Note: the PDK is modified. The flow below ran on ASAP7 with modified .lib files, in which the cells' delays, pin capacitances and power were randomly rescaled. The results are therefore not those of the original ASAP7. The other PDK files (.lef, .gds, wire RC) are unchanged.

**src/rtl/n64_pkg.sv**
```systemverilog
// rtl/n64_pkg.sv - shared constants for the N64 controller poll scheduler
// FSM encodings and button-word bit positions of the 32-bit controller payload.
package n64_pkg;

   localparam int N64_RESP_W = 34;

   typedef logic [2:0] state_t;

   localparam state_t ST_IDLE      = 3'd0;
   localparam state_t ST_WAIT_SLOT = 3'd1;
   localparam state_t ST_ISSUE     = 3'd2;
   localparam state_t ST_AWAIT     = 3'd3;
   localparam state_t ST_COMMIT    = 3'd4;

   localparam int BTN_A          = 31;
   localparam int BTN_B          = 30;
   localparam int BTN_Z          = 29;
   localparam int BTN_START      = 28;
   localparam int BTN_DPAD_UP    = 27;
   localparam int BTN_DPAD_DOWN  = 26;
   localparam int BTN_DPAD_LEFT  = 25;
   localparam int BTN_DPAD_RIGHT = 24;
   localparam int STICK_X_MSB    = 15;
   localparam int STICK_X_LSB    = 8;
   localparam int STICK_Y_MSB    = 7;
   localparam int STICK_Y_LSB    = 0;

   function automatic logic signed [7:0] stick_x(input logic [31:0] word);
      return word[STICK_X_MSB:STICK_X_LSB];
   endfunction

   function automatic logic signed [7:0] stick_y(input logic [31:0] word);
      return word[STICK_Y_MSB:STICK_Y_LSB];
   endfunction

endpackage

```
**src/rtl/n64_port_status.sv**
```systemverilog
// rtl/n64_port_status.sv - per-port button latch, miss counter and connection flag
// Consumes one-cycle hit/miss strobes from the scheduler's COMMIT state.
module n64_port_status
   import n64_pkg::*;
#(
   parameter int MAX_MISSES = 3
) (
   input  logic        clk,
   input  logic        rst_n,
   input  logic        hit,
   input  logic        miss,
   input  logic [31:0] payload,
   output logic [31:0] btn,
   output logic        upd,
   output logic        conn
);

   localparam int MW = $clog2(MAX_MISSES + 1);
   localparam logic [MW-1:0] MISS_MAX  = MW'(MAX_MISSES);
   localparam logic [MW-1:0] MISS_LAST = MW'(MAX_MISSES - 1);

   logic [MW-1:0] miss_cnt;

   always_ff @(posedge clk or negedge rst_n) begin
      if (!rst_n) begin
         btn      <= '0;
         upd      <= 1'b0;
         conn     <= 1'b0;
         miss_cnt <= '0;
      end else begin
         upd <= hit;
         if (hit) begin
            btn      <= payload;
            miss_cnt <= '0;
            conn     <= 1'b1;
         end else if (miss) begin
            if (miss_cnt != MISS_MAX)
               miss_cnt <= miss_cnt + 1'b1;
            // Neutral buttons on disconnect so the paddle logic stops moving.
            if (miss_cnt >= MISS_LAST) begin
               conn <= 1'b0;
               btn  <= '0;
            end
         end
      end
   end

endmodule

```
**src/rtl/n64_poll_scheduler.sv**
```systemverilog
// rtl/n64_poll_scheduler.sv - round-robin slot scheduler for two N64 controller lines
// Shares one transceiver engine: issue, await response or timeout, commit to the selected port.
module n64_poll_scheduler
   import n64_pkg::*;
#(
   parameter int SLOT_CYCLES    = 208_333,
   parameter int TIMEOUT_CYCLES = 12_500,
   parameter int MAX_MISSES     = 3,
   parameter bit CHECK_PARAMS   = 1'b1
) (
   input  logic                  clk,
   input  logic                  rst_n,
   input  logic                  enable,
   output logic                  eng_start,
   output logic                  eng_sel,
   input  logic [N64_RESP_W-1:0] eng_data,
   input  logic                  eng_valid,
   output logic [31:0]           btn0,
   output logic [31:0]           btn1,
   output logic                  upd0,
   output logic                  upd1,
   output logic [1:0]            conn,
   output logic                  overrun
);

   localparam int SW = (SLOT_CYCLES > 1) ? $clog2(SLOT_CYCLES) : 1;
   localparam int TW = (TIMEOUT_CYCLES > 1) ? $clog2(TIMEOUT_CYCLES) : 1;

   generate
      if (CHECK_PARAMS && ((TIMEOUT_CYCLES + 4 >= SLOT_CYCLES) || (MAX_MISSES < 1))) begin : g_bad_params
         $error("n64_poll_scheduler: need TIMEOUT_CYCLES + 4 < SLOT_CYCLES and MAX_MISSES >= 1");
      end
   endgenerate

   state_t        state;
   logic [SW-1:0] slot_cnt;
   logic [TW-1:0] to_cnt;
   logic          slot_tick;
   logic          hit_r;
   logic [31:0]   data_r;
   logic          hit_s;
   logic          miss_s;
   logic          unused_framing;

   assign unused_framing = ^eng_data[N64_RESP_W-1:32];

   assign slot_tick = enable && (slot_cnt == SW'(SLOT_CYCLES - 1));
   assign eng_start = (state == ST_ISSUE);
   assign hit_s     = (state == ST_COMMIT) && hit_r;
   assign miss_s    = (state == ST_COMMIT) && !hit_r;

   always_ff @(posedge clk or negedge rst_n) begin
      if (!rst_n)
         slot_cnt <= '0;
      else if (!enable || slot_tick)
         slot_cnt <= '0;
      else
         slot_cnt <= slot_cnt + 1'b1;
   end

   always_ff @(posedge clk or negedge rst_n) begin
      if (!rst_n) begin
         state   <= ST_IDLE;
         eng_sel <= 1'b0;
         to_cnt  <= '0;
         hit_r   <= 1'b0;
         data_r  <= '0;
      end else begin
         case (state)
            ST_IDLE:
               if (enable) state <= ST_WAIT_SLOT;
            ST_WAIT_SLOT:
               if (!enable)        state <= ST_IDLE;
               else if (slot_tick) state <= ST_ISSUE;
            ST_ISSUE: begin
               to_cnt <= '0;
               hit_r  <= 1'b0;
               state  <= ST_AWAIT;
            end
            ST_AWAIT:
               // A response landing on the final timeout cycle still wins.
               if (eng_valid) begin
                  hit_r  <= 1'b1;
                  data_r <= eng_data[31:0];
                  state  <= ST_COMMIT;
               end else if (to_cnt == TW'(TIMEOUT_CYCLES - 1)) begin
                  state <= ST_COMMIT;
               end else begin
                  to_cnt <= to_cnt + 1'b1;
               end
            ST_COMMIT: begin
               eng_sel <= ~eng_sel;
               state   <= enable ? ST_WAIT_SLOT : ST_IDLE;
            end
            default:
               state <= ST_IDLE;
         endcase
      end
   end

   always_ff @(posedge clk or negedge rst_n) begin
      if (!rst_n)
         overrun <= 1'b0;
      else if (slot_tick && (state != ST_WAIT_SLOT))
         overrun <= 1'b1;
   end

   n64_port_status #(.MAX_MISSES(MAX_MISSES)) u_port0 (
      .clk     (clk),
      .rst_n   (rst_n),
      .hit     (hit_s && !eng_sel),
      .miss    (miss_s && !eng_sel),
      .payload (data_r),
      .btn     (btn0),
      .upd     (upd0),
      .conn    (conn[0])
   );

   n64_port_status #(.MAX_MISSES(MAX_MISSES)) u_port1 (
      .clk     (clk),
      .rst_n   (rst_n),
      .hit     (hit_s && eng_sel),
      .miss    (miss_s && eng_sel),
      .payload (data_r),
      .btn     (btn1),
      .upd     (upd1),
      .conn    (conn[1])
   );

endmodule

```
**config.mk**
```make
export PLATFORM = asap7
export DESIGN_NAME = n64_poll_scheduler
export DESIGN_NICKNAME = d
export VERILOG_FILES = /design/src/rtl/n64_pkg.sv /design/src/rtl/n64_port_status.sv /design/src/rtl/n64_poll_scheduler.sv
export SDC_FILE = /design/constraint.sdc
export NUM_CORES = 1
export LEC_CHECK = 0
export ABC_AREA = 1
export BUFFER_PORTS_ARGS = -buffer_cell BUFx4_ASAP7_75t_R
export CELL_PAD_IN_SITES_DETAIL_PLACEMENT = 1
export CELL_PAD_IN_SITES_GLOBAL_PLACEMENT = 1
export CORE_MARGIN = 1.2
export CORE_UTILIZATION = 37
export CORNER = TC
export CTS_CLUSTER_SIZE = 28
export DETAILED_ROUTE_END_ITERATION = 6
export PLACE_DENSITY_LB_ADDON = 0.1
export SLEW_MARGIN = 0
export SYNTH_ARGS = -nofsm -noshare
export SYNTH_HDL_FRONTEND = slang
export SYNTH_SLANG_ARGS = --single-unit
export TC_NLDM_LIB_FILES = /design/modified/asap7sc7p5t_AO_RVT_TT_nldm_211120.lib /design/modified/asap7sc7p5t_INVBUF_RVT_TT_nldm_220122.lib /design/modified/asap7sc7p5t_OA_RVT_TT_nldm_211120.lib /design/modified/asap7sc7p5t_SIMPLE_RVT_TT_nldm_211120.lib /design/modified/asap7sc7p5t_SEQ_RVT_TT_nldm_220123.lib
```
**constraint.sdc**
```tcl
# times in ps, capacitances in fF
create_clock -name clk -period 505 [get_ports clk]
set_clock_uncertainty 15 [all_clocks]
set_input_delay 101 -clock clk [delete_from_list [all_inputs] [get_ports clk]]
set_output_delay 101 -clock clk [all_outputs]
set_load 0.5 [all_outputs]
```
**asap7_excerpts/config.mk**
```make
# Some lines of asap7/config.mk
# The design's config.mk overrides what is set with ?=.
export DONT_USE_CELLS          = *x1p*_ASAP7* *xp*_ASAP7*
export DONT_USE_CELLS          += SDF* ICG*
export IO_PLACER_H             ?= M4
export IO_PLACER_V             ?= M5
export MIN_ROUTING_LAYER       ?= M2
export MIN_CLK_ROUTING_LAYER   ?= M4
export MAX_ROUTING_LAYER       ?= M7
```
**asap7_excerpts/tech.lef**
```lef
# Some lines of asap7/lef/asap7_tech_1x_201209.lef
LAYER M2
  TYPE ROUTING ;
  DIRECTION HORIZONTAL ;
  WIDTH 0.018 ;
  PITCH 0.045 0.036 ;
END M2
LAYER M3
  TYPE ROUTING ;
  DIRECTION VERTICAL ;
  PITCH 0.036 ;
  WIDTH 0.018 ;
END M3
LAYER M4
  TYPE ROUTING ;
  DIRECTION HORIZONTAL ;
  PITCH 0.048 ;
  WIDTH 0.024 ;
END M4
LAYER M5
  TYPE ROUTING ;
  DIRECTION VERTICAL ;
  PITCH 0.048 ;
  WIDTH 0.024 ;
END M5
LAYER M6
  TYPE ROUTING ;
  DIRECTION HORIZONTAL ;
  PITCH 0.064 ;
  WIDTH 0.032 ;
END M6
LAYER M7
  TYPE ROUTING ;
  DIRECTION VERTICAL ;
  PITCH 0.064 ;
  WIDTH 0.032 ;
  TYPE ROUTING ;
  DIRECTION VERTICAL ;
END M7
# Some lines of asap7/lef/asap7sc7p5t_28_R_1x_220121a.lef
SITE asap7sc7p5t
  CLASS CORE ;
  SIZE 0.054 BY 0.270 ;
END asap7sc7p5t
```
**asap7_excerpts/setRC.tcl**
```tcl
# Some lines of asap7/setRC.tcl
# kohm/um and fF/um, for estimates until the routed wires are extracted.
set_layer_rc -layer M2 -resistance 4.62311E-02 -capacitance 1.84542E-01
set_layer_rc -layer M3 -resistance 3.63251E-02 -capacitance 1.53955E-01
set_layer_rc -layer M4 -resistance 2.03083E-02 -capacitance 1.89434E-01
set_layer_rc -layer M5 -resistance 1.93005E-02 -capacitance 1.71593E-01
set_layer_rc -layer M6 -resistance 1.18619E-02 -capacitance 1.76146E-01
set_layer_rc -layer M7 -resistance 1.25311E-02 -capacitance 1.47030E-01
set_wire_rc -signal -resistance 3.23151E-02 -capacitance 1.73323E-01
set_wire_rc -clock -resistance 5.13971E-02 -capacitance 1.44549E-01
```
**asap7_excerpts/modified/cells.lib**
```liberty
/* modified .lib: these are not the original PDK's values */
/* An excerpt, not the whole library; the values are the modified ones that the flow read. It holds,
   for a selection of cell families, the type with the most total area after synthesis of the first
   run. Some cells of the worst setup path after synthesis of the first run are included. Some of
   that path's arcs have their delay table, with only the index points near the path's slews and
   loads. The other tables are samples, cut to their first index points. All files have the units
   and conditions of the first. Everything else is left out. */
/* /design/modified/asap7sc7p5t_AO_RVT_TT_nldm_211120.lib (modified) */
library (asap7sc7p5t_AO_RVT_TT_nldm_211120) {
  delay_model : table_lookup;
  capacitive_load_unit (1,ff);
  leakage_power_unit : "1pW";
  time_unit : "1ps";
  voltage_unit : "1V";
  input_threshold_pct_fall : 50;
  input_threshold_pct_rise : 50;
  nom_voltage : 0.7;
  output_threshold_pct_fall : 50;
  output_threshold_pct_rise : 50;
  slew_lower_threshold_pct_fall : 10;
  slew_lower_threshold_pct_rise : 10;
  slew_upper_threshold_pct_fall : 90;
  slew_upper_threshold_pct_rise : 90;
  lu_table_template (delay_template_7x7_x1) {
    variable_1 : input_net_transition;
    variable_2 : total_output_net_capacitance;
  }
  cell (AO21x1_ASAP7_75t_R) {
    area : 0.08748;
    leakage_power () {
      value : 154.093;
    }
    pin (Y) {
      direction : output;
      function : "(A1 * A2) + (B)";
      timing () {
        related_pin : "A1";
        timing_sense : positive_unate;
        timing_type : combinational;
        cell_rise (delay_template_7x7_x1) {
          index_1 ("5, 10");
          index_2 ("0.72, 1.44, 2.88");
          values ( \
            "13.7994, 16.5078, 21.4294", \
            "14.7163, 17.4234, 22.3405" \
          );
        }
      }
    }
    pin (A1) {
      direction : input;
      capacitance : 0.617188;
      rise_capacitance : 0.617188;
      fall_capacitance : 0.607702;
    }
    pin (A2) {
      direction : input;
      capacitance : 0.632722;
      rise_capacitance : 0.632722;
      fall_capacitance : 0.632267;
    }
    pin (B) {
      direction : input;
      capacitance : 0.633518;
      rise_capacitance : 0.626606;
      fall_capacitance : 0.633518;
    }
  }
}
/* /design/modified/asap7sc7p5t_INVBUF_RVT_TT_nldm_220122.lib (modified) */
library (asap7sc7p5t_INVBUF_RVT_TT_nldm_211120) {
  lu_table_template (delay_template_7x7_x1) {
    variable_1 : input_net_transition;
    variable_2 : total_output_net_capacitance;
  }
  power_lut_template (power_template_7x7_x1) {
    variable_1 : input_transition_time;
    variable_2 : total_output_net_capacitance;
  }
  cell (BUFx2_ASAP7_75t_R) {
    area : 0.0729;
    leakage_power () {
      value : 111.869;
    }
    pin (Y) {
      direction : output;
      function : "A";
      timing () {
        related_pin : "A";
        timing_sense : positive_unate;
        timing_type : combinational;
        cell_rise (delay_template_7x7_x1) {
          index_1 ("5, 10");
          index_2 ("1.44, 2.88, 5.76");
          values ( \
            "13.5399, 16.1908, 20.9678", \
            "14.9612, 17.5564, 22.4209" \
          );
        }
        cell_fall (delay_template_7x7_x1) {
          index_1 ("5, 10");
          index_2 ("1.44, 2.88, 5.76");
          values ( \
            "14.5905, 16.999, 21.1566", \
            "15.9219, 18.3475, 22.5056" \
          );
        }
      }
    }
    pin (A) {
      direction : input;
      capacitance : 0.507565;
      rise_capacitance : 0.507565;
      fall_capacitance : 0.507518;
    }
  }
  cell (INVx1_ASAP7_75t_R) {
    area : 0.04374;
    leakage_power () {
      value : 46.0429;
    }
    pin (Y) {
      direction : output;
      function : "!A";
      timing () {
        related_pin : "A";
        timing_sense : negative_unate;
        timing_type : combinational;
        cell_rise (delay_template_7x7_x1) {
          index_1 ("5, 10");
          index_2 ("0.72, 1.44, 2.88");
          values ( \
            "4.21336, 6.00316, 9.50105", \
            "5.30661, 7.0857, 10.5609" \
          );
        }
      }
      internal_power () {
        related_pin : "A";
        rise_power (power_template_7x7_x1) {
          index_1 ("5, 10, 20");
          index_2 ("0.72, 1.44");
          values ( \
            "0.176285, 0.180898", \
            "0.168544, 0.172895", \
            "0.165829, 0.16858" \
          );
        }
      }
    }
    pin (A) {
      direction : input;
      capacitance : 0.663323;
      rise_capacitance : 0.663323;
      fall_capacitance : 0.663022;
    }
  }
}
/* /design/modified/asap7sc7p5t_OA_RVT_TT_nldm_211120.lib (modified) */
library (asap7sc7p5t_OA_RVT_TT_nldm_211120) {
  lu_table_template (delay_template_7x7_x1) {
    variable_1 : input_net_transition;
    variable_2 : total_output_net_capacitance;
  }
  power_lut_template (power_template_7x7_x1) {
    variable_1 : input_transition_time;
    variable_2 : total_output_net_capacitance;
  }
  cell (OAI22x1_ASAP7_75t_R) {
    area : 0.1458;
    leakage_power () {
      value : 156.59;
    }
    pin (Y) {
      direction : output;
      function : "(!A1 * !A2) + (!B1 * !B2)";
      timing () {
        related_pin : "A1";
        timing_sense : negative_unate;
        timing_type : combinational;
        cell_rise (delay_template_7x7_x1) {
          index_1 ("5, 10");
          index_2 ("0.72, 1.44");
          values ( \
            "9.08521, 11.686", \
            "10.1812, 12.7898" \
          );
        }
      }
      internal_power () {
        related_pin : "B2";
        when : "(!A1 * A2 * !B1)";
        rise_power (power_template_7x7_x1) {
          index_1 ("5, 10");
          index_2 ("0.72, 1.44, 2.88");
          values ( \
            "0.493915, 0.494994, 0.496997", \
            "0.486097, 0.486285, 0.491673" \
          );
        }
      }
    }
    pin (A1) {
      direction : input;
      capacitance : 0.95254;
      rise_capacitance : 0.938256;
      fall_capacitance : 0.95254;
    }
    pin (A2) {
      direction : input;
      capacitance : 1.0753;
      rise_capacitance : 1.0753;
      fall_capacitance : 1.0736;
    }
    pin (B1) {
      direction : input;
      capacitance : 0.871086;
      rise_capacitance : 0.869591;
      fall_capacitance : 0.871086;
    }
    pin (B2) {
      direction : input;
      capacitance : 0.998393;
      rise_capacitance : 0.998393;
      fall_capacitance : 0.984607;
    }
  }
}
/* /design/modified/asap7sc7p5t_SIMPLE_RVT_TT_nldm_211120.lib (modified) */
library (asap7sc7p5t_SIMPLE_RVT_TT_nldm_211120) {
  lu_table_template (delay_template_7x7_x1) {
    variable_1 : input_net_transition;
    variable_2 : total_output_net_capacitance;
  }
  cell (AND2x2_ASAP7_75t_R) {
    area : 0.08748;
    pin (Y) {
      direction : output;
      function : "(A * B)";
      timing () {
        related_pin : "A";
        timing_sense : positive_unate;
        timing_type : combinational;
        cell_fall (delay_template_7x7_x1) {
          index_1 ("10, 20");
          index_2 ("1.44, 2.88");
          values ( \
            "13.904, 15.9704", \
            "16.2685, 18.2602" \
          );
        }
      }
      timing () {
        related_pin : "B";
        timing_sense : positive_unate;
        timing_type : combinational;
        cell_fall (delay_template_7x7_x1) {
          index_1 ("10, 20, 40");
          index_2 ("1.44, 2.88, 5.76");
          values ( \
            "13.2467, 15.2381, 18.6269", \
            "15.5984, 17.5769, 20.975", \
            "19.7329, 21.78, 25.1677" \
          );
        }
      }
    }
    pin (A) {
      direction : input;
      capacitance : 0.449493;
      rise_capacitance : 0.449493;
      fall_capacitance : 0.437196;
    }
    pin (B) {
      direction : input;
      capacitance : 0.489479;
      rise_capacitance : 0.489203;
      fall_capacitance : 0.489479;
    }
  }
  cell (AND3x1_ASAP7_75t_R) {
    area : 0.08748;
    leakage_power () {
      value : 69.5244;
    }
    pin (Y) {
      direction : output;
      function : "(A * B * C)";
    }
    pin (A) {
      direction : input;
      capacitance : 0.548472;
      rise_capacitance : 0.547865;
      fall_capacitance : 0.548472;
    }
    pin (B) {
      direction : input;
      capacitance : 0.514304;
      rise_capacitance : 0.514304;
      fall_capacitance : 0.503224;
    }
    pin (C) {
      direction : input;
      capacitance : 0.51363;
      rise_capacitance : 0.51363;
      fall_capacitance : 0.501528;
    }
  }
  cell (AND4x1_ASAP7_75t_R) {
    area : 0.10206;
    pin (Y) {
      direction : output;
      function : "(A * B * C * D)";
      timing () {
        related_pin : "A";
        timing_sense : positive_unate;
        timing_type : combinational;
        cell_rise (delay_template_7x7_x1) {
          index_1 ("5, 10, 20, 40");
          index_2 ("0.72, 1.44, 2.88, 5.76");
          values ( \
            "16.9064, 19.5544, 24.0355, 31.8795", \
            "17.631, 20.3017, 24.7498, 32.5949", \
            "19.3085, 21.9537, 26.4196, 34.268", \
            "22.6211, 25.3066, 29.7758, 37.6594" \
          );
        }
      }
    }
    pin (A) {
      direction : input;
      capacitance : 0.552997;
      rise_capacitance : 0.551921;
      fall_capacitance : 0.552997;
    }
    pin (B) {
      direction : input;
      capacitance : 0.513845;
      rise_capacitance : 0.513845;
      fall_capacitance : 0.503287;
    }
    pin (C) {
      direction : input;
      capacitance : 0.510853;
      rise_capacitance : 0.510853;
      fall_capacitance : 0.498564;
    }
    pin (D) {
      direction : input;
      capacitance : 0.528034;
      rise_capacitance : 0.528034;
      fall_capacitance : 0.515966;
    }
  }
  cell (NAND2x1_ASAP7_75t_R) {
    area : 0.08748;
    leakage_power () {
      value : 83.0243;
    }
    pin (Y) {
      direction : output;
      function : "(!A) + (!B)";
      timing () {
        related_pin : "B";
        timing_sense : negative_unate;
        timing_type : combinational;
        cell_fall (delay_template_7x7_x1) {
          index_1 ("10, 20");
          index_2 ("1.44, 2.88");
          values ( \
            "8.73332, 12.2523", \
            "11.1425, 15.0838" \
          );
        }
      }
    }
    pin (A) {
      direction : input;
      capacitance : 0.940674;
      rise_capacitance : 0.940674;
      fall_capacitance : 0.906272;
    }
    pin (B) {
      direction : input;
      capacitance : 0.940814;
      rise_capacitance : 0.939401;
      fall_capacitance : 0.940814;
    }
  }
  cell (NOR2x1_ASAP7_75t_R) {
    area : 0.08748;
    leakage_power () {
      value : 101.758;
    }
    pin (Y) {
      direction : output;
      function : "(!A * !B)";
      timing () {
        related_pin : "A";
        timing_sense : negative_unate;
        timing_type : combinational;
        cell_rise (delay_template_7x7_x1) {
          index_1 ("5, 10, 20");
          index_2 ("0.72, 1.44, 2.88");
          values ( \
            "8.83134, 11.501, 16.7604", \
            "10.2621, 12.9529, 18.2395", \
            "12.5337, 15.5278, 20.8429" \
          );
        }
      }
    }
    pin (A) {
      direction : input;
      capacitance : 1.01137;
      rise_capacitance : 0.97338;
      fall_capacitance : 1.01137;
    }
    pin (B) {
      direction : input;
      capacitance : 1.02735;
      rise_capacitance : 1.02735;
      fall_capacitance : 1.02486;
    }
  }
  cell (OR2x2_ASAP7_75t_R) {
    area : 0.08748;
    leakage_power () {
      value : 132.164;
    }
    pin (Y) {
      direction : output;
      function : "(A) + (B)";
      timing () {
        related_pin : "A";
        timing_sense : positive_unate;
        timing_type : combinational;
        cell_rise (delay_template_7x7_x1) {
          index_1 ("5, 10");
          index_2 ("1.44, 2.88");
          values ( \
            "18.3163, 21.6561", \
            "20.0628, 23.4184" \
          );
        }
      }
    }
    pin (A) {
      direction : input;
      capacitance : 0.57259;
      rise_capacitance : 0.559868;
      fall_capacitance : 0.57259;
    }
    pin (B) {
      direction : input;
      capacitance : 0.588463;
      rise_capacitance : 0.588463;
      fall_capacitance : 0.587102;
    }
  }
  cell (TIEHIx1_ASAP7_75t_R) {
    area : 0.04374;
    leakage_power () {
      value : 0.903138;
    }
    pin (H) {
      direction : output;
      function : "1";
    }
  }
  cell (XOR2x2_ASAP7_75t_R) {
    area : 0.16038;
    leakage_power () {
      value : 191.436;
    }
    pin (Y) {
      direction : output;
      function : "(A * !B) + (!A * B)";
      timing () {
        related_pin : "A";
        timing_sense : positive_unate;
        timing_type : combinational;
        when : "!B";
        cell_rise (delay_template_7x7_x1) {
          index_1 ("5, 10");
          index_2 ("1.44, 2.88, 5.76");
          values ( \
            "20.6056, 24.1002, 30.0894", \
            "21.6847, 25.1769, 31.166" \
          );
        }
      }
    }
    pin (A) {
      direction : input;
      capacitance : 1.06817;
      rise_capacitance : 0.973411;
      fall_capacitance : 1.06817;
    }
    pin (B) {
      direction : input;
      capacitance : 1.12756;
      rise_capacitance : 1.12756;
      fall_capacitance : 1.11863;
    }
  }
}
/* /design/modified/asap7sc7p5t_SEQ_RVT_TT_nldm_220123.lib (modified) */
library (asap7sc7p5t_SEQ_RVT_TT_nldm_220123) {
  lu_table_template (delay_template_7x7) {
    variable_1 : input_net_transition;
    variable_2 : total_output_net_capacitance;
  }
  power_lut_template (passive_power_template_7x1) {
    variable_1 : input_transition_time;
  }
  cell (DFFASRHQNx1_ASAP7_75t_R) {
    area : 0.37908;
    leakage_power () {
      value : 201.988;
    }
    pin (QN) {
      direction : output;
      function : "IQN";
      timing () {
        related_pin : "CLK";
        timing_sense : non_unate;
        timing_type : rising_edge;
        cell_rise (delay_template_7x7) {
          index_1 ("5, 10, 20");
          index_2 ("0.72, 1.44, 2.88");
          values ( \
            "31.7973, 35.013, 40.301", \
            "32.8666, 36.0813, 41.3728", \
            "34.947, 38.1723, 43.4582" \
          );
        }
      }
    }
    pin (CLK) {
      direction : input;
      capacitance : 0.449012;
      rise_capacitance : 0.449012;
      fall_capacitance : 0.447263;
      internal_power () {
        when : "(!D * !RESETN * !SETN * !QN)";
        rise_power (passive_power_template_7x1) {
          index_1 ("5, 10");
          values ( \
            "0.477955, 0.472753" \
          );
        }
      }
    }
    pin (D) {
      direction : input;
      capacitance : 0.544829;
      rise_capacitance : 0.544829;
      fall_capacitance : 0.541992;
    }
    pin (RESETN) {
      direction : input;
      capacitance : 0.717596;
      rise_capacitance : 0.717596;
      fall_capacitance : 0.715204;
    }
    pin (SETN) {
      direction : input;
      capacitance : 1.04707;
      rise_capacitance : 1.04492;
      fall_capacitance : 1.04707;
    }
    ff (IQN,IQNN) {
      clear : "!SETN";
      clocked_on : "CLK";
      next_state : "!D";
      preset : "!RESETN";
    }
  }
}
```
# results with the modified .lib
; ---- Use of the excerpt's cells after synthesis of the first run
[synth_cell_usage]
columns = lib_cell, n, total_area_um2
row1 = DFFASRHQNx1, 142, 53.829
row2 = OAI22x1, 64, 9.331
row3 = INVx1, 121, 5.293
row4 = NOR2x1, 47, 4.112
row5 = AO21x1, 46, 4.024
row6 = AND3x1, 44, 3.849
row7 = AND2x2, 30, 2.624
row8 = NAND2x1, 27, 2.362
row9 = BUFx2, 21, 1.531
row10 = AND4x1, 11, 1.123
row11 = XOR2x2, 4, 0.642
row12 = OR2x2, 2, 0.175
row13 = TIEHIx1, 1, 0.044
row14 = other types (14), 72, 8.733
row15 = all cells, 632, 97.671

; ---- Cell delays on the worst setup path before layout of the first run
; No wires, ideal clock.
[synth_path_start]
kind = input to register
input_arrival_ps = 101.0
[synth_arcs]
columns = lib_cell, arc, edges, input_slew_ps, fanout, load_fF, cell_delay_ps, t_out_ps
row1 = BUFx2, A -> Y, rise -> rise, 0.0, 7, 4.91, 18.1, 119.1
row2 = AND4x1, A -> Y, rise -> rise, 20.0, 2, 1.78, 23.0, 142.1
row3 = AND4x1, A -> Y, rise -> rise, 15.2, 1, 0.94, 19.3, 161.4
row4 = NAND2x1, B -> Y, rise -> fall, 10.6, 4, 2.83, 12.3, 173.7
row5 = AND2x2, B -> Y, fall -> fall, 17.8, 5, 2.70, 16.8, 190.6
row6 = BUFx2, A -> Y, fall -> fall, 9.0, 10, 5.31, 21.6, 212.2
row7 = AND2x2, A -> Y, fall -> fall, 17.5, 1, 0.54, 14.4, 226.6
[synth_capture]
t_arrival_ps = 226.6
t_required_ps = 485.5
slack_ps = 258.9

# results with the modified .lib
==> flow_summary.rst, run 1 <==
.. list-table::
   :header-rows: 1

   * - Metric
     - Value
   * - M4 Wirelength
     - 124 µm
   * - Count of synthesis-stage warnings from yosys
     - 1
   * - Placed cell count
     - 968
   * - CTS clk-pin slew, worst paths
     - 13 ps
   * - Vias in the first global route
     - 6453
   * - Combinational cell fraction of total power
     - 23.1%
   * - Endpoint arrival time on the critical path
     - 159 ps
   * - Post-CTS setup repair buffer count
     - 0
   * - Non-filler cells in the finished layout
     - 1000
   * - Netlist area before placement
     - 97.67 µm²
   * - Share of the clock period used by the worst path after layout
     - 54.48%
   * - CP max-delay cell
     - DFFASRHQNx1_ASAP7_75t_R
   * - Count of final max-slew check failures
     - 0
   * - Crit Path Category
     - flop to output port
   * - Antenna Violating Nets Remaining
     - 0
   * - CTS tree
     - done
   * - M3 routed WL
     - 1056 µm
   * - Simple-gate share of the synthesized area
     - 16.66%
   * - Vert. Die Dim
     - 18.65 µm
   * - Critical-path maximum fanout
     - 4
   * - Static leakage
     - 73.29 nW
   * - Sequential share of the synthesized area
     - 55.11%
   * - Filler Cell Count
     - 1634
   * - Portion of synthesized cell area occupied by the leading cell type
     - 55.11%
   * - Post-Synthesis Cells
     - 632
   * - Number of DRC violations after detailed routing
     - 0
   * - Total number of nets in the final design
     - 907
   * - Gr usage total
     - 7.387%
   * - Global route overflow
     - 0
   * - Slew Limit Headroom
     - 21.31%
   * - Worst min-delay path class
     - flop to flop
   * - Gate family responsible for the most delay along the worst path
     - flip-flops
   * - Top area cells in the synthesized netlist
     - DFFASRHQNx1_ASAP7_75t_R, OAI22x1_ASAP7_75t_R, INVx1_ASAP7_75t_R
   * - M2 layer wirelength in the final routing
     - 818 µm
   * - RSZ-0062 raised after global routing
     - false
   * - Later-pin clock latency in the skew report
     - 64 ps
   * - Portion of total power attributed to sequential cells
     - 50.4%
   * - Number of diodes
     - 0
   * - Hold-fix buffers at CTS
     - 0
   * - Effective utilization at floorplan
     - 37.85%
   * - Main combinational cell family by area after synthesis
     - compound AO/OA/AOI/OAI gates
   * - Cell at the root of the clock tree
     - BUFx4_ASAP7_75t_R
   * - Post-Route WL
     - 2050 µm
   * - Tightest Pin Transition
     - 251.8 ps
   * - Switching Power
     - 0.0003815 W
   * - Vias per cell
     - 6.456
   * - Floorplan core area
     - 258.1 µm²
   * - CTS buffer count
     - 17
   * - Clock period minus final worst setup slack
     - 275.1 ps
   * - Total number of H-tree levels
     - 4
   * - Number of DRC markers in iteration 0
     - 133
   * - Fin Setup TNS
     - 0 ps
   * - Maximum operating frequency
     - 3635 MHz
   * - Pint
     - 0.001174 W
   * - Top post-synthesis cells by count
     - DFFASRHQNx1_ASAP7_75t_R, INVx1_ASAP7_75t_R, OAI22x1_ASAP7_75t_R, NOR2x1_ASAP7_75t_R, AO21x1_ASAP7_75t_R
   * - Count of maximum capacitance violations
     - 0
   * - Number of sinks driven by the clock tree
     - 142
   * - Die X
     - 18.65 µm
   * - Crit path largest cell delay
     - 42 ps
   * - Number of distinct standard cells referenced by the synthesized netlist
     - 27
   * - Async set or reset register ratio after synthesis
     - 100.0%
   * - Reg2reg setup slack
     - 230 ps
   * - XOR/XNOR share of the synthesized area
     - 0.6568%
   * - Cts repair resizes
     - 0
   * - Crit start category
     - flop
   * - Bufs and invs on worst path
     - 2
   * - Share of synthesized cell area in full adder, half adder and majority cells
     - 0%
   * - Via total after detailed routing
     - 6456
   * - Clock Path Buffers
     - 2
   * - Critical Path Sink Type
     - output port
   * - Leading area contributor after synthesis
     - DFFASRHQNx1_ASAP7_75t_R
   * - Global-route wire length before repair
     - 3331 µm
   * - Area fraction in compound gates after synthesis
     - 19.12%
   * - Syn_area_per_cell
     - 0.1545 µm²
   * - Area of the die
     - 347.7 µm²
   * - PwrDens
     - 12750 mW/mm²
   * - Proportion of layout cells with a drive suffix above 1
     - 21.88%
   * - HPWL reported at the end of detailed placement
     - 1413 µm
   * - Port Buffers
     - 106
   * - Signed area change from the synthesized netlist to the final layout
     - 24.88%
   * - Final setup vio count
     - 0
   * - Weighted congestion reported at the end of routability-driven placement
     - 0.5102
   * - Sequence of cells on the critical path
     - INVx1 -> AND3x1 -> BUFx4
   * - Average detailed-routed wire length per instance
     - 2.050 µm
   * - Number of synthesized register bits
     - 142
   * - Worst vdd rail ir drop
     - 4.712 mV
   * - Worst EP required
     - 389 ps
   * - Detailed-routing iteration count for the pre-antenna-repair pass
     - 4
   * - Most used standard cell by instance count after synthesis
     - DFFASRHQNx1_ASAP7_75t_R
   * - Net switching fraction of the power
     - 24.53%
   * - Endpoints failing hold
     - 0
   * - Main synth FF type
     - DFFASRHQNx1_ASAP7_75t_R
   * - Pin count of the biggest net entering global routing
     - 104
   * - Run status
     - finished, final reports clean
   * - Ports placed on the boundary
     - 109
   * - Clock power share
     - 26.5%
   * - Rows
     - 59
==> sequential cells by signal, summed over array words and instances, names as in the netlist <==
name              cells
u_port1.conn          1
u_port0.miss_cnt      2
hit_r                 1
u_port0.conn          1
to_cnt               14
slot_cnt             18
u_port0.upd           1
u_port1.btn          32
overrun               1
u_port0.btn          32
u_port1.miss_cnt      2
data_r               32
eng_sel               1
u_port1.upd           1
state                 3
==> worst register-to-register path, stage delays in order (launching register included) <==
cell                     delay (ps)
DFFASRHQNx1_ASAP7_75t_R          47
AND2x2_ASAP7_75t_R               21
AND3x1_ASAP7_75t_R               20
INVx1_ASAP7_75t_R                 8
AO21x1_ASAP7_75t_R               20
INVx1_ASAP7_75t_R                97
OAI22x1_ASAP7_75t_R              38
==> path summary, 6_finish.rpt <==
check / end / from / cells past startpoint
max in group asynchronous: data_r[28] / rst_n / 2
worst max-delay path: eng_start / state[1] / 3
worst min register to register: u_port0.btn[1] / u_port0.btn[1] / 1
worst max register to register: u_port1.btn[4] / state[0] / 6
min in group asynchronous: u_port0.btn[0] / rst_n / 1
worst min-delay path: u_port0.btn[1] / u_port0.btn[1] / 1
==> metrics by stage <==
stage          worst slack (ps)  power (W)  util [%]  hold slack (ps)  cell area (µm²)
6_report                  229.9   0.001555     47.27            20.20            122.0
5_1_grt                   219.2   0.001600     47.27            21.17            122.0
4_1_cts                   226.6   0.001567     47.27            20.49            122.0
3_5_place_dp              207.8   0.001159     44.79            20.65            115.6
3_3_place_gp              210.1   0.001150     44.79            20.35            115.6
2_1_floorplan             258.9   0.001046         -            18.89            103.8
==> routing by layer <==
layer	vias up	global-route usage [%]	part of all wire, %
M2	3727	16.49	40
M6	0	0	0
M1	2377	-	-
M4	75	2.105	6.0
M3	277	15.58	52
M7	-	0	0
M5	0	1.886	2.5
==> layout make-up <==
type	instances	area, µm²	share of cell area, %
sequential	142	53.83	44.13
tie	142	6.211	5.092
timing repair buffer	107	10.96	8.989
clock buffer	21	4.797	3.933
multi-input combinational	334	35.59	29.18
tap	118	3.441	2.821
clock inverter	11	1.604	1.315
inverter	125	5.540	4.542
==> logic make-up (layout without fill, tap and decap cells) <==
kind of cell | after synthesis | after routing
AO/OA/AOI/OAI | 156 | 156
AND/OR/NAND/NOR | 174 | 174
XOR/XNOR | 4 | 4
flip-flops | 142 | 142
other | 1 | 142
buffers and inverters | 155 | 264
==> placed cells by master (no fill, tap or decap), types with 3 or more instances in the layout <==
| cell type | n |
|---|---|
| NAND2x1_ASAP7_75t_R | 27 |
| XOR2x2_ASAP7_75t_R | 4 |
| AND3x1_ASAP7_75t_R | 44 |
| BUFx4_ASAP7_75t_R | 107 |
| INVx6_ASAP7_75t_R | 3 |
| BUFx24_ASAP7_75t_R | 3 |
| OAI22x1_ASAP7_75t_R | 64 |
| DFFASRHQNx1_ASAP7_75t_R | 142 |
| AND4x1_ASAP7_75t_R | 11 |
| AND2x4_ASAP7_75t_R | 3 |
| INVx5_ASAP7_75t_R | 3 |
| BUFx10_ASAP7_75t_R | 16 |
| NAND3x1_ASAP7_75t_R | 5 |
| INVx2_ASAP7_75t_R | 3 |
| AOI21x1_ASAP7_75t_R | 13 |
| AND2x2_ASAP7_75t_R | 30 |
| OAI21x1_ASAP7_75t_R | 26 |
| AO21x1_ASAP7_75t_R | 46 |
| NOR2x1_ASAP7_75t_R | 47 |
| TIEHIx1_ASAP7_75t_R | 142 |
| OA21x2_ASAP7_75t_R | 5 |
| INVx1_ASAP7_75t_R | 121 |
==> power by group through the flow <==
stage / clock network (W) / registers, W / logic (W)
final: 0.000411 / 0.000784 / 0.000360
after global routing: 0.000427 / 0.000792 / 0.000381
after CTS: 0.000416 / 0.000786 / 0.000365
after detailed placement: 0 / 0.000795 / 0.000363
after global placement: 0 / 0.000791 / 0.000359
after floorplan: 0 / 0.000783 / 0.000263
(Power assumes the default switching activity.)
==> inputs of run 2 (changes only) <==
--- a/config.mk
+++ b/config.mk
@@ -5,7 +5,7 @@
 export SDC_FILE = /design/constraint.sdc
 export NUM_CORES = 1
 export LEC_CHECK = 0
-export ABC_AREA = 1
+export ABC_AREA = 0
 export BUFFER_PORTS_ARGS = -buffer_cell BUFx4_ASAP7_75t_R
 export CELL_PAD_IN_SITES_DETAIL_PLACEMENT = 1
 export CELL_PAD_IN_SITES_GLOBAL_PLACEMENT = 1
==> constraint.sdc (replaced) <==
# times in ps, capacitances in fF
create_clock -name clk -period 230 [get_ports clk]
set_clock_uncertainty 15 [all_clocks]
set_input_delay 46 -clock clk [delete_from_list [all_inputs] [get_ports clk]]
set_output_delay 46 -clock clk [all_outputs]
set_load 0.5 [all_outputs]
# results with the modified .lib
==> run 2 against run 1 <==
Against the previous run:
- the run now ends with negative setup slack unresolved
- flip-flop and latch count unchanged
- power up 82%
- worst setup slack worse by 240 ps
- sequential share of layout area down 0.59 points
- critical endpoint is now slot_cnt[17]
==> flow_summary.rst, run 2 <==
.. list-table::
   :header-rows: 1

   * - Metric
     - Value
   * - Pin count of the biggest net entering global routing
     - 34 (-67%)
   * - Maximum operating frequency
     - 4119 MHz
   * - Vias per cell
     - 6.295 (-2.5%)
   * - Instance count along the most critical hold path
     - 3 (+2)
   * - Port Buffers
     - 106 (unchanged)
   * - Count of synthesis-stage warnings from yosys
     - 1 (unchanged)
   * - Critical Path Sink Type
     - flop
   * - Registers with the most flip-flops
     - data_r (32), u_port0.btn (32), u_port1.btn (32)
   * - Area of the die
     - 323.2 µm² (-7.1%)
   * - Signed area change from the synthesized netlist to the final layout
     - 37.71%
   * - Gr usage total
     - 7.798% (+0.41 points)
   * - Weighted congestion reported at the end of routability-driven placement
     - 0.5330 (+4.5%)
   * - Total number of nets in the final design
     - 924 (+1.9%)
   * - Run status
     - finished with violations
   * - Number of distinct standard cells referenced by the synthesized netlist
     - 23 (-15%)
   * - Fin worst setup slack
     - -12.80 ps (-242.7 ps)
   * - Sequence of cells on the critical path
     - OR5x1 -> OR4x1 -> OR4x1 -> XOR2x2 -> AND2x2
   * - Clock period minus final worst setup slack
     - 242.8 ps
   * - Non-filler cells in the finished layout
     - 1013 (+1.3%)
   * - Clock Path Buffers
     - 2 (unchanged)
   * - Endpoint with the worst hold slack
     - data_r[11]
   * - RSZ-0062 raised after global routing
     - true
   * - Number of diodes
     - 0 (unchanged)
   * - Post-Synthesis Cells
     - 544 (-14%)
   * - Die X
     - 17.98 µm (-3.6%)
   * - Vert. Die Dim
     - 17.98 µm (-3.6%)
   * - Floorplan core area
     - 238.5 µm² (-7.6%)
   * - CTS tree
     - done
   * - Slew Limit Headroom
     - 70.68% (+49 points)
   * - Count of final max-slew check failures
     - 0 (unchanged)
   * - Bufs and invs on worst path
     - 0 (-2)
   * - Fraction of the core area covered by cells at the end of the flow
     - 51.84% (+4.6 points)
   * - Later-pin clock latency in the skew report
     - 64 ps (about the same)
   * - Count of maximum capacitance violations
     - 0 (unchanged)
   * - Global-route wire length before repair
     - 3255 µm (-2.3%)
   * - Leading area contributor after synthesis
     - DFFASRHQNx1_ASAP7_75t_R
   * - Static leakage
     - 85.47 nW (+17%)
   * - Final setup vio count
     - 6 (+6)
   * - Top post-synthesis cells by count
     - DFFASRHQNx1_ASAP7_75t_R, INVx1_ASAP7_75t_R, OAI22x1_ASAP7_75t_R, NOR2x1_ASAP7_75t_R, AO21x1_ASAP7_75t_R
   * - Ports placed on the boundary
     - 109 (unchanged)
   * - Post-Route WL
     - 2026 µm (-1.2%)
   * - R2R depth
     - 5 (-1)
   * - Endpoints failing hold
     - 0 (unchanged)
   * - Sequential share of the synthesized area
     - 59.95% (+4.8 points)
   * - Critical register-to-register path startpoint
     - slot_cnt[4]
   * - Worst hold path startpoint
     - eng_data[11]
   * - Number of DRC violations after detailed routing
     - 0 (unchanged)
   * - Number of sinks driven by the clock tree
     - 142 (unchanged)
   * - Share of the clock period used by the worst path after layout
     - 105.6%
   * - Proportion of layout cells with a drive suffix above 1
     - 31.81% (+9.9 points)
   * - Gate family responsible for the most delay along the worst path
     - simple AND/OR/NAND/NOR gates
   * - Crit path largest cell delay
     - 52 ps (+10 ps)
   * - Antenna Violating Nets Remaining
     - 0 (unchanged)
   * - Number of synthesized register bits
     - 142 (unchanged)
   * - CTS buffer count
     - 17 (unchanged)
   * - Violations in the final reports
     - negative setup slack
   * - Worst min-delay path class
     - input pin to flop
   * - Global route overflow
     - 0 (unchanged)
   * - Worst EP required
     - 268 ps (-121 ps)
   * - Average detailed-routed wire length per instance
     - 2.000 µm (-2.4%)
   * - Rows
     - 57 (-3.4%)
   * - Netlist area before placement
     - 89.78 µm² (-8.1%)
   * - Most used standard cell by instance count after synthesis
     - DFFASRHQNx1_ASAP7_75t_R
   * - Worst vdd rail ir drop
     - 7.153 mV (+52%)
   * - Top area cells in the synthesized netlist
     - DFFASRHQNx1_ASAP7_75t_R, OAI22x1_ASAP7_75t_R, INVx1_ASAP7_75t_R
   * - HPWL reported at the end of detailed placement
     - 1450 µm (+2.6%)
   * - Placed cell count
     - 934 (-3.5%)
   * - Portion of synthesized cell area occupied by the leading cell type
     - 59.95% (+4.8 points)
   * - RR Endpoint
     - slot_cnt[17]
   * - Tightest Pin Transition
     - 93.81 ps (-158.0 ps)
   * - CP max-delay cell
     - OR5x1_ASAP7_75t_R
   * - Crit Path Category
     - flop to flop
   * - Most used cells in the layout excluding fill and tap cells
     - DFFASRHQNx1_ASAP7_75t_R, TIEHIx1_ASAP7_75t_R, BUFx4_ASAP7_75t_R, INVx1_ASAP7_75t_R, OAI22x1_ASAP7_75t_R
   * - Main synth FF type
     - DFFASRHQNx1_ASAP7_75t_R
   * - Tot Pwr
     - 0.002837 W (+82%)
   * - Critical-path maximum fanout
     - 2 (-2)
   * - Endpoint arrival time on the critical path
     - 281 ps (+122 ps)
   * - Total number of H-tree levels
     - 4 (unchanged)
   * - Number of DRC markers in iteration 0
     - 104 (-22%)
   * - Cell at the root of the clock tree
     - BUFx4_ASAP7_75t_R
   * - Most frequent CP cell
     - OR4x1_ASAP7_75t_R
   * - Effective utilization at floorplan
     - 37.64% (-0.20 points)
   * - Vias in the first global route
     - 6254 (-3.1%)
   * - Via total after detailed routing
     - 6377 (-1.2%)
   * - Syn_area_per_cell
     - 0.1650 µm² (+6.8%)
   * - Crit start category
     - flop
   * - Async set or reset register ratio after synthesis
     - 100.0% (unchanged)
   * - Detailed-routing iteration count for the pre-antenna-repair pass
     - 3 (-1)
   * - CTS clk-pin slew, worst paths
     - 14 ps (about the same)
   * - Reg2reg setup slack
     - -13 ps (-243 ps)
   * - PwrDens
     - 22950 mW/mm² (+80%)
==> run 2: power breakdown <==
part / internal (W) / leakage, nW / switching, W
Clock: 0.000622 / 7.64 / 0.000311
Sequential: 0.00129 / 15.5 / 0.000150
Combinational: 0.000313 / 62.3 / 0.000150
Total: 0.00223 / 85.5 / 0.000612
==> run 2: how the worst max path moves through the flow <==
stage	start	to	slack, ps	depth (start not counted)
after floorplan	slot_cnt[1]	slot_cnt[17]	-42	6
after global placement	slot_cnt[4]	slot_cnt[17]	-12	5
after detailed placement	slot_cnt[4]	slot_cnt[17]	-12	5
after CTS	slot_cnt[4]	slot_cnt[17]	-13	5
after global routing	slot_cnt[4]	slot_cnt[17]	-17	5
final	slot_cnt[4]	slot_cnt[17]	-13	5
==> run 2: stage by stage <==
step	setup TNS, ps	area (µm²)	setup slack, ps	hold WS [ps]
2_1_floorplan	-75.92	96.07	-41.73	17.88
3_3_place_gp	-37.17	113.7	-11.63	20.29
3_5_place_dp	-38.45	113.7	-11.53	21.51
4_1_cts	-39.49	123.1	-12.68	1.223
5_1_grt	-92.33	123.6	-16.86	0.8783
6_report	-40.22	123.6	-12.80	5.584
==> run 2: cells by family (layout without fill, tap and decap cells) <==
logic type / count (synthesis) / count (layout) / share of synthesized area (%)
buffers and inverters: 121 / 335 / 6.869
AOI/OAI and AO/OA: 125 / 125 / 17.25
and+or+nand+nor: 150 / 150 / 14.99
DFF: 142 / 142 / 59.95
other: 1 / 142 / 0.04872
xor gates and xnor gates: 5 / 5 / 0.8931
==> run 2: layer usage <==
metal	global-route usage, %	wire (µm)
M5	2.122	53
M2	18.11	803
M6	0	0
M4	1.880	141
M7	0	0
M3	16.07	1028
==> run 2: final cells by class <==
class / count / area [µm²]
fillers: 1564 / 114.9
clock buffers: 23 / 5.351
well taps: 114 / 3.324
flip-flops and latches: 142 / 53.83
inverters: 91 / 3.995
tie cells: 142 / 6.211
repair buffers: 212 / 20.24
clock inverters: 9 / 0.8602
multi-input cells: 280 / 29.83
==> run 2: worst reg2reg max path, stage delays in order (launching register included) <==
cell and delay [ps]:
DFFASRHQNx1_ASAP7_75t_R 37, OR5x1_ASAP7_75t_R 52, OR4x1_ASAP7_75t_R 44, OR4x1_ASAP7_75t_R 40
XOR2x2_ASAP7_75t_R 33, AND2x2_ASAP7_75t_R 12
==> run 2: timing repair <==
action                                 in CTS  in global routing
setup endpoints to repair                  10                 19
gates cloned                                0                  0
setup buffers                               7                  5
hold buffers                               34                  1
endpoints found under the hold margin      58                  2
pin swaps                                   6                  9
gates resized for setup                     2                  1
==> inputs of run 3 (changes only) <==
--- a/config.mk
+++ b/config.mk
@@ -10,7 +10,7 @@
 export CELL_PAD_IN_SITES_DETAIL_PLACEMENT = 1
 export CELL_PAD_IN_SITES_GLOBAL_PLACEMENT = 1
 export CORE_MARGIN = 1.2
-export CORE_UTILIZATION = 37
+export CORE_UTILIZATION = 42
 export CORNER = TC
 export CTS_CLUSTER_SIZE = 28
 export DETAILED_ROUTE_END_ITERATION = 6
# results with the modified .lib
==> run 3 against run 2 <==
Against the previous run:
- the flow still finishes with violations (negative setup slack)
- count of clock-buffer cells in the layout rose by 1
- register-to-register slack better by 3 ps
- fmax is 1.3% higher
- sequential share of layout area is 0.55 points higher
- sequential power barely moved
- utilization rose by 6.9 points
- final area is 1.2% lower
- global-route usage rose by 1.0 points
- critical path type unchanged
- critical endpoint unchanged
==> flow_summary.rst, run 3 (synthesis gave the netlist of run 2 again) <==
.. list-table::
   :header-rows: 1

   * - Metric
     - Value
   * - Vias per cell
     - 6.433 (+2.2%)
   * - Post-Route WL
     - 2042 µm (+0.79%)
   * - Weighted congestion reported at the end of routability-driven placement
     - 0.5384 (+1.0%)
   * - Total number of H-tree levels
     - 4 (unchanged)
   * - Most used cells in the layout excluding fill and tap cells
     - DFFASRHQNx1_ASAP7_75t_R, TIEHIx1_ASAP7_75t_R, BUFx4_ASAP7_75t_R, INVx1_ASAP7_75t_R, OAI22x1_ASAP7_75t_R
   * - Rows
     - 53 (-7.0%)
   * - Worst EP required
     - 268 ps (about the same)
   * - Critical-path maximum fanout
     - 2 (unchanged)
   * - Count of final max-slew check failures
     - 0 (unchanged)
   * - Clock period minus final worst setup slack
     - 239.6 ps (-3.196 ps)
   * - Worst vdd rail ir drop
     - 6.845 mV (-4.3%)
   * - Detailed-routing iteration count for the pre-antenna-repair pass
     - 3 (unchanged)
   * - RSZ-0062 raised after global routing
     - true
   * - Later-pin clock latency in the skew report
     - 63 ps (about the same)
   * - Global route overflow
     - 0 (unchanged)
   * - Gr usage total
     - 8.815% (+1.0 points)
   * - Floorplan core area
     - 207.9 µm² (-13%)
   * - CTS clk-pin slew, worst paths
     - 12 ps (about the same)
   * - Maximum operating frequency
     - 4174 MHz (+1.3%)
   * - Endpoint arrival time on the critical path
     - 277 ps (-4 ps)
   * - Vias in the first global route
     - 6327 (+1.2%)
   * - Clock Path Buffers
     - 2 (unchanged)
   * - Critical Path Sink Type
     - flop
   * - Number of DRC violations after detailed routing
     - 0 (unchanged)
   * - Tightest Pin Transition
     - 77.08 ps (-16.73 ps)
   * - Average detailed-routed wire length per instance
     - 2.042 µm (+2.1%)
   * - Endpoints failing hold
     - 0 (unchanged)
   * - CTS tree
     - done
   * - Area of the die
     - 289.7 µm² (-10%)
   * - Proportion of layout cells with a drive suffix above 1
     - 31.32% (-0.49 points)
   * - Vert. Die Dim
     - 17.02 µm (-5.3%)
   * - HPWL reported at the end of detailed placement
     - 1430 µm (-1.4%)
   * - Number of DRC markers in iteration 0
     - 111 (+6.7%)
   * - Antenna Violating Nets Remaining
     - 0 (unchanged)
   * - Global-route wire length before repair
     - 3252 µm (about the same)
   * - Number of sinks driven by the clock tree
     - 142 (unchanged)
   * - Final setup vio count
     - 7 (+1)
   * - Crit Path Category
     - flop to flop
   * - Number of diodes
     - 0 (unchanged)
   * - Count of maximum capacitance violations
     - 0 (unchanged)
   * - Non-filler cells in the finished layout
     - 1000 (-1.3%)
   * - Registers with the most flip-flops
     - data_r (32), u_port0.btn (32), u_port1.btn (32)
   * - Run status
     - finished with violations
   * - Violations in the final reports
     - negative setup slack
   * - Cell at the root of the clock tree
     - BUFx4_ASAP7_75t_R
   * - Slew Limit Headroom
     - 75.91% (+5.2 points)
   * - Pin count of the biggest net entering global routing
     - 44 (+29%)
   * - Total number of nets in the final design
     - 919 (-0.54%)
   * - Placed cell count
     - 919 (-1.6%)
   * - Effective utilization at floorplan
     - 43.19% (+5.5 points)
   * - Signed area change from the synthesized netlist to the final layout
     - 36.00%
   * - Fin worst setup slack
     - -9.601 ps (+3.196 ps)
   * - Share of the clock period used by the worst path after layout
     - 104.2% (-1.4 points)
   * - Static leakage
     - 83.57 nW (-2.2%)
   * - Worst min-delay path class
     - input pin to asynchronous set/reset pin
   * - CTS buffer count
     - 17 (unchanged)
   * - Port Buffers
     - 106 (unchanged)
   * - Tot Pwr
     - 0.002709 W (-4.5%)
   * - Via total after detailed routing
     - 6433 (+0.88%)
   * - Die X
     - 17.02 µm (-5.3%)
   * - Ports placed on the boundary
     - 109 (unchanged)
   * - Crit start category
     - flop
   * - PwrDens
     - 22180 mW/mm² (-3.3%)
run 3: cell count changes in the layout (fill, tap and decap cells not counted):
cell,delta
BUFx3_ASAP7_75t_R,-7
INVx5_ASAP7_75t_R,-6
INVx3_ASAP7_75t_R,+4
BUFx2_ASAP7_75t_R,+2
BUFx24_ASAP7_75t_R,-2
BUFx6f_ASAP7_75t_R,+2
AND2x2_ASAP7_75t_R,+1
AND2x4_ASAP7_75t_R,-1
BUFx4f_ASAP7_75t_R,+1
INVx1_ASAP7_75t_R,+1
INVx2_ASAP7_75t_R,+1
INVx4_ASAP7_75t_R,-1
run 3: final timing paths:
check | start | to | depth (start not counted) | slack [ps]
setup / recovery | slot_cnt[4] | slot_cnt[17] | 5 | -10
hold / removal | rst_n | u_port1.btn[31] | 3 | 6
setup reg to reg | slot_cnt[4] | slot_cnt[17] | 5 | -10
hold reg to reg | overrun | overrun | 1 | 21
max in group asynchronous | rst_n | data_r[10] | 3 | 157
min in group clk | eng_data[4] | data_r[4] | 3 | 6
run 3: layout make-up:
class	instances	area (µm²)
fillers	1496	85.76
flip-flops and latches	142	53.83
multi-input cells	280	29.77
repair buffers	207	19.92
tie cells	142	6.211
clock buffers	24	4.739
inverters	91	3.980
well taps	106	3.091
clock inverters	8	0.5686
run 3: layer usage:
layer  part of all wire (%)  vias to the layer above  wire length (µm)  track usage, %
M1                        -                     2338                 -               -
M2                       38                     3743               779           19.71
M3                       52                      275              1057           18.57
M4                      6.7                       77               136           2.470
M5                      3.4                        0                69           2.295
M6                        0                        0                 0               0
M7                        0                        -                 0               0
run 3: per-stage QoR:
step / hold slack, ps / util, % / setup WS (ps) / setup TNS (ps) / cell area (µm²)
after floorplan: 17.88 / - / -41.73 / -75.92 / 96.07
after global placement: 20.19 / 54.31 / -9.485 / -29.00 / 112.9
after detailed placement: 21.06 / 54.31 / -10.40 / -42.98 / 112.9
after CTS: 0.5210 / 58.47 / -11.58 / -40.04 / 121.5
after global routing: 2.109 / 58.74 / -14.42 / -143.7 / 122.1
final: 5.620 / 58.74 / -9.601 / -33.44 / 122.1
run 3: where the power goes:
| part | total (W) | internal, W | switching (W) |
|---|---|---|---|
| logic | 0.000462 | 0.000312 | 0.000150 |
| registers | 0.00144 | 0.00129 | 0.000148 |
| clock network | 0.000807 | 0.000523 | 0.000284 |
| total | 0.00271 | 0.00213 | 0.000582 |
run 3: worst max-delay path: stages, from the launching register on:
cell	delay, ps
DFFASRHQNx1_ASAP7_75t_R	37
OR5x1_ASAP7_75t_R	51
OR4x1_ASAP7_75t_R	42
OR4x1_ASAP7_75t_R	39
XOR2x2_ASAP7_75t_R	32
AND2x2_ASAP7_75t_R	12
run 3: timing repair:
| item | 4_1_cts | 5_1_grt |
|---|---|---|
| gates resized for setup | 1 | 0 |
| setup buffers | 9 | 6 |
| endpoints found under the hold margin | 53 | 2 |
| setup endpoints to repair | 18 | 23 |
| hold buffers | 34 | 1 |
| pin swaps | 8 | 9 |
